--- config.mk ---
export PLATFORM = ihp-sg13g2
export DESIGN_NAME = waveform_playout
export DESIGN_NICKNAME = d
export VERILOG_FILES = /design/src/rtl/wf_playout_pkg.sv /design/src/rtl/waveform_playout.sv
export SDC_FILE = /design/constraint.sdc
export NUM_CORES = 1
export LEC_CHECK = 0
export BUFFER_PORTS_ARGS = -buffer_cell sg13g2_buf_2
export CAP_MARGIN = 20
export CORE_MARGIN = 20
export CORE_UTILIZATION = 55
export CTS_CLUSTER_SIZE = 6
export DETAILED_ROUTE_END_ITERATION = 16
export HOLD_SLACK_MARGIN = 0.08
export PLACE_DENSITY_LB_ADDON = 0.08
export REMOVE_ABC_BUFFERS = 1
export SKIP_LAST_GASP = 1
export SLEW_MARGIN = 20
export SYNTH_ARGS = -nofsm -noshare
export SYNTH_HDL_FRONTEND = slang
export SYNTH_SLANG_ARGS = --single-unit
--- constraint.sdc ---
create_clock -name clk_in1 -period 3.5 [get_ports clk_in1]
set_clock_uncertainty 0.15 [all_clocks]
set_input_delay 0.7 -clock clk_in1 [delete_from_list [all_inputs] [get_ports clk_in1]]
set_output_delay 0.7 -clock clk_in1 [all_outputs]
set_load 0.01 [all_outputs]
--- src/rtl/wf_playout_pkg.sv ---
// Shared encodings for the waveform playout reader: FSM states and the
// bit positions of the length field and of the I/Q halves of a beat.
package wf_playout_pkg;

  typedef enum logic [1:0] {
    ST_IDLE  = 2'd0,
    ST_ARM   = 2'd1,
    ST_PLAY  = 2'd2,
    ST_DRAIN = 2'd3
  } wfp_state_t;

  localparam int WFP_LEN_LSB = 0;
  localparam int WFP_LEN_MSB = 31;
  localparam int I_LSB       = 0;
  localparam int Q_LSB       = 16;
  localparam int SAMPLE_W    = 16;

endpackage

--- src/rtl/waveform_playout.sv ---
// Plays one stored waveform from the wfout AXI-stream to the DAC path as
// registered 16-bit I/Q, checking beat count against the programmed length.
module waveform_playout
  import wf_playout_pkg::*;
#(
  parameter int LEN_W     = 32,
  parameter int DRAIN_MAX = 4096
) (
  input  logic             clk_in1,
  input  logic             reset,
  input  logic [127:0]     waveform_parameters,
  input  logic             wf_read_ready,
  input  logic             play_trigger,
  input  logic             play_enable,
  input  logic [31:0]      wfout_axis_tdata,
  input  logic             wfout_axis_tvalid,
  input  logic             wfout_axis_tlast,
  input  logic [3:0]       wfout_axis_tkeep,
  output logic             wfout_axis_tready,
  output logic [15:0]      dac_out_i,
  output logic [15:0]      dac_out_q,
  output logic             dac_out_valid,
  output logic             play_active,
  output logic             play_done,
  output logic [LEN_W-1:0] sample_count,
  output logic             underflow_err,
  output logic             tlast_err,
  output logic             trig_overrun,
  input  logic             err_clear
);

  localparam int DRAIN_W = $clog2(DRAIN_MAX + 1);
  localparam logic [DRAIN_W-1:0] DRAIN_LAST = DRAIN_W'(DRAIN_MAX - 1);
  localparam logic [LEN_W-1:0]   COUNT_MAX  = '1;

  // state is the FSM register; checkers bind to it directly.
  wfp_state_t         state;
  logic [LEN_W-1:0]   len;
  logic [LEN_W-1:0]   param_len;
  logic [DRAIN_W-1:0] drain_cnt;
  logic               beat;
  logic               at_last;
  logic               busy;
  logic               trig_start;
  logic               uf_set;
  logic               tl_set;
  logic               tr_set;
  logic               unused_bits;

  assign param_len   = LEN_W'(waveform_parameters[WFP_LEN_MSB:WFP_LEN_LSB]);
  assign unused_bits = ^{waveform_parameters[127:WFP_LEN_MSB+1], wfout_axis_tkeep};

  // Handshake: a beat transfers on any clock where tvalid and tready are both
  // high; tready depends only on state, never on tvalid.
  assign wfout_axis_tready = (state == ST_PLAY) || (state == ST_DRAIN);
  assign beat              = wfout_axis_tvalid && wfout_axis_tready;
  assign at_last           = (sample_count == len - LEN_W'(1));

  // The play_done cycle still counts as busy so a trigger there is refused.
  assign busy       = (state != ST_IDLE) || play_done;
  assign trig_start = play_trigger && play_enable && !busy;
  assign tr_set     = play_trigger && busy;
  assign uf_set     = (state == ST_PLAY) && !wfout_axis_tvalid && (sample_count != '0);
  assign tl_set     = (state == ST_PLAY) && beat && (wfout_axis_tlast != at_last);

  always_ff @(posedge clk_in1) begin
    if (reset) begin
      state         <= ST_IDLE;
      len           <= '0;
      drain_cnt     <= '0;
      dac_out_i     <= '0;
      dac_out_q     <= '0;
      dac_out_valid <= 1'b0;
      play_active   <= 1'b0;
      play_done     <= 1'b0;
      sample_count  <= '0;
      underflow_err <= 1'b0;
      tlast_err     <= 1'b0;
      trig_overrun  <= 1'b0;
    end else begin
      play_done     <= 1'b0;
      dac_out_valid <= 1'b0;
      dac_out_i     <= '0;
      dac_out_q     <= '0;
      underflow_err <= !err_clear && (underflow_err || uf_set);
      tlast_err     <= !err_clear && (tlast_err || tl_set);
      trig_overrun  <= !err_clear && (trig_overrun || tr_set);

      case (state)
        ST_IDLE: begin
          if (trig_start) begin
            len          <= param_len;
            sample_count <= '0;
            if (param_len == '0) begin
              play_done <= 1'b1;
            end else begin
              state       <= ST_ARM;
              play_active <= 1'b1;
            end
          end
        end
        ST_ARM: begin
          if (wf_read_ready) state <= ST_PLAY;
        end
        ST_PLAY: begin
          if (beat) begin
            dac_out_valid <= 1'b1;
            dac_out_i     <= wfout_axis_tdata[I_LSB +: SAMPLE_W];
            dac_out_q     <= wfout_axis_tdata[Q_LSB +: SAMPLE_W];
            if (sample_count != COUNT_MAX) sample_count <= sample_count + LEN_W'(1);
            if (wfout_axis_tlast) begin
              state       <= ST_IDLE;
              play_active <= 1'b0;
              play_done   <= 1'b1;
            end else if (at_last) begin
              state     <= ST_DRAIN;
              drain_cnt <= '0;
            end
          end
        end
        ST_DRAIN: begin
          // Flush the overlong frame, but never wait on the source forever.
          if ((beat && wfout_axis_tlast) || (drain_cnt == DRAIN_LAST)) begin
            state       <= ST_IDLE;
            play_active <= 1'b0;
            play_done   <= 1'b1;
          end else begin
            drain_cnt <= drain_cnt + DRAIN_W'(1);
          end
        end
        default: state <= ST_IDLE;
      endcase
    end
  end

endmodule

==> impl_results.md <==
- Outcome: finished, violations left
- Violations in the final reports: fanout limit
- Pwr Total: 4.221 mW
- # rows: 39
- Placeable core region: 0.02236 mm^2
- Class of the most critical hold timing path: reg -> reg
- Max capacitance violation total: 0
- Switching share of power: 0.1924
- # fillers: 1112
- Count of distinct cell types in the synthesized netlist: 39
- Pins over their slew limit: 0
- Count of antenna-violating nets left after detailed routing: 0
- Areal power density over the cells: 264.8 mW/mm^2
- Detailed-route wire length: 26.57 mm
- DR vias/cell: 5.625
- Number of antenna violations at the first check in global routing: 0
- First-pass GRT wire length: 41.94 mm
- Level count of the clock H-tree: 5
- Clock latency at the later pin of the worst-skew pair: 0.37 ns
- Clock sink count: 117
- Capturing element type of the critical path: register
- Via count of the first global-routing pass: 6451
- Area Overhead vs Synth: 25.00%
- Internal power summed over all cells: 3.408 mW
- Startpoint type of the worst setup path: register
- Unrepaired setup endpoints after global routing: false
- Cts bufs inserted: 49
- Maximum number of pins on one net before global-route repair: 17
- TAP cells: 0
- Post-synthesis average cell area: 15.42 um^2
- Clk pin slew, worst setup/hold paths: 0.02 ns
- Most instantiated library cell after synthesis: dfrbpq_1
- Post-CTS resize count: 0
- Fin area: 0.01594 mm^2
- Biggest area contributors in the synthesized netlist: dfrbpq_1, a21oi_1, nand2_1
- Total negative slack for setup checks: 0 ns
- Initial core utilization: 0.5704
- Placed inst area: 0.01438 mm^2
- Post-CTS Hold Buffers: 0
- Clock tree buffer depth: 3
- Port bufs: 142
- Comb pwr share: 0.105
- Most used flip-flop cell after synthesis: dfrbpq_1
- Worst path arrival time: 2.80 ns
- Violation count after the first detailed-routing iteration: 285
- I/O pins: 243
- Total inserted antenna cells: 0
- Worst IR drop on VDD: 24.66 mV
- Clock period minus final worst setup slack: 2.715 ns
- Fin. Hold Viols: 0
- X dimension of the die: 192.3 um
- Leading area contributor after synthesis: dfrbpq_1
- Pins over their fanout limit: 1
- Number of warnings issued by yosys: 1
- Gate Count Post-Synth: 827
- Sequential cell area fraction in the yosys report: 0.4494
- Routed via count: 6351
- Post-synth top cells: dfrbpq_1, nand2_1, a21oi_1
- Post-synthesis instance area: 0.01275 mm^2
- Period utilization: 0.7757
- Net Sw Power: 812.2 uW
- Final Wtd Congestion: 0.5753
- Core utilization of the finished layout: 0.7129
- CTS root buf: buf_8
- Clock power frac: 0.445
- Detail-routed net length per standard cell: 23.53 um
- Congestion Overflow GR: 0
- Worst slew margin relative to its limit: 0.7202
- Total leakage power: 492.9 nW
- Worst hold margin: 0.1303 ns
- Number of remaining DRC errors: 0
- Share of cells above drive strength 1: 0.1798
- Count of state elements after synthesis: 117
- Die Area: 0.03697 mm^2
- Cells on Worst Hold Path: 2
- Data required time at the worst endpoint: 3.58 ns
- Part of the total power dissipated in sequential elements: 0.450
- Slew @ Worst Pin: 0.7015 ns
- CTS tree: built
- Drt pass-1 iters: 4
- Height of the die: 192.3 um
- Total global routing track utilization: 0.09895
- Area share of the largest cell type after synthesis: 0.4494
- Largest fanout on the critical path: 8
- Crit Path Class: reg -> reg
- # Post-CTS Setup Buffers: 0
- Half-perimeter wire length after placement: 20.72 mm
- Maximum achievable frequency: 0.3683 GHz
- Worst r2r path cells: 11
- Final count of negative-setup-slack endpoints: 0
- NumNets Final: 1292
## final timing paths
path                                start                            end  slack, ns
max reg2reg  sample_count[2]$_SDFFE_PP0P_  sample_count[14]$_SDFFE_PP0P_       0.78
min reg2reg    drain_cnt[12]$_SDFFE_PP0P_     drain_cnt[12]$_SDFFE_PP0P_       0.13
max          sample_count[2]$_SDFFE_PP0P_  sample_count[14]$_SDFFE_PP0P_       0.78
min            drain_cnt[12]$_SDFFE_PP0P_     drain_cnt[12]$_SDFFE_PP0P_       0.13
## registers in the layout, indices dropped and copies added, names as in the netlist, 2 cells and up
register and count:
sample_count 32, dac_out_i 16, len 32, state 2
drain_cnt 13, dac_out_q 16
## through the flow
| stage | setup WS [ns] | cells |
|---|---|---|
| 6_report | 0.7850 | 1129 |
| 5_1_grt | 0.5651 | 1129 |
| 4_1_cts | 0.8294 | 1129 |
| 3_5_place_dp | 0.8511 | 1069 |
| 3_3_place_gp | 0.8757 | 1069 |
| 2_1_floorplan | 0.2344 | 871 |
## kinds of logic after synthesis
group                     share of synthesized area
AOI/OAI and AO/OA                            0.1209
muxes                                       0.01295
xor gates and xnor gates                    0.03642
DFF                                          0.4494
and+or+nand+nor                              0.2952
other                                     0.0005691
buffers and inverters                       0.08451
## area by class of cell
type                            instances  area [um^2]  share of cell area
Clock inverter                         11        59.88            0.003756
Inverter                               30        165.1             0.01036
Clock buffer                           49         1504             0.09435
Timing Repair Buffer                  198         1695              0.1063
Multi-Input combinational cell        607         5937              0.3724
Sequential cell                       117         5732              0.3595
Tie cell                              117        849.1             0.05327
## power by group through the flow
stage / clock network, mW / logic, mW / registers [mW]
2_1_floorplan: 0 / 0.285 / 1.91
3_3_place_gp: 0 / 0.427 / 1.91
3_5_place_dp: 0 / 0.432 / 1.91
6_report: 1.88 / 0.442 / 1.90
4_1_cts: 1.90 / 0.436 / 1.90
5_1_grt: 1.97 / 0.491 / 1.90
## placed cells by master (no fill, tap or decap), types with 6 or more instances in the layout
master | Yosys | final
nand2b_1 | 18 | 18
buf_2 | 9 | 142
a21o_1 | 7 | 7
xnor2_1 | 23 | 23
xor2_1 | 9 | 9
and4_1 | 10 | 10
nor2_1 | 54 | 54
and2_1 | 52 | 52
mux2_1 | 8 | 8
or2_1 | 6 | 6
a221oi_1 | 8 | 8
buf_8 | 13 | 33
tiehi | 1 | 117
o21ai_1 | 48 | 48
buf_16 | 1 | 16
dfrbpq_1 | 117 | 117
a22oi_1 | 12 | 12
nor3_1 | 31 | 31
nor2b_1 | 12 | 12
inv_1 | 29 | 40
nand2_1 | 96 | 96
nor4_1 | 27 | 27
nand4_1 | 34 | 34
nand3_1 | 26 | 26
and3_1 | 8 | 8
buf_1 | 32 | 56
nand3b_1 | 17 | 17
a21oi_1 | 85 | 85
## worst max-delay path, stage by stage, from the launching register on
cell	delay (ns)
dfrbpq_1	0.27
nand3_1	0.30
nor3_1	0.24
and4_1	0.23
nand4_1	0.21
o21ai_1	0.27
buf_1	0.23
buf_1	0.18
buf_1	0.14
buf_1	0.17
o21ai_1	0.11
a21oi_1	0.07
## per-layer routing
metal / vias to the layer above / track usage / wire (um)
Metal1: 3448 / - / -
Metal2: 2797 / 0.2333 / 13480
Metal3: 104 / 0.1692 / 12510
Metal4: 2 / 0 / 550
Metal5: - / 0 / 32
Note: power is estimated with default switching activity, not from simulation.
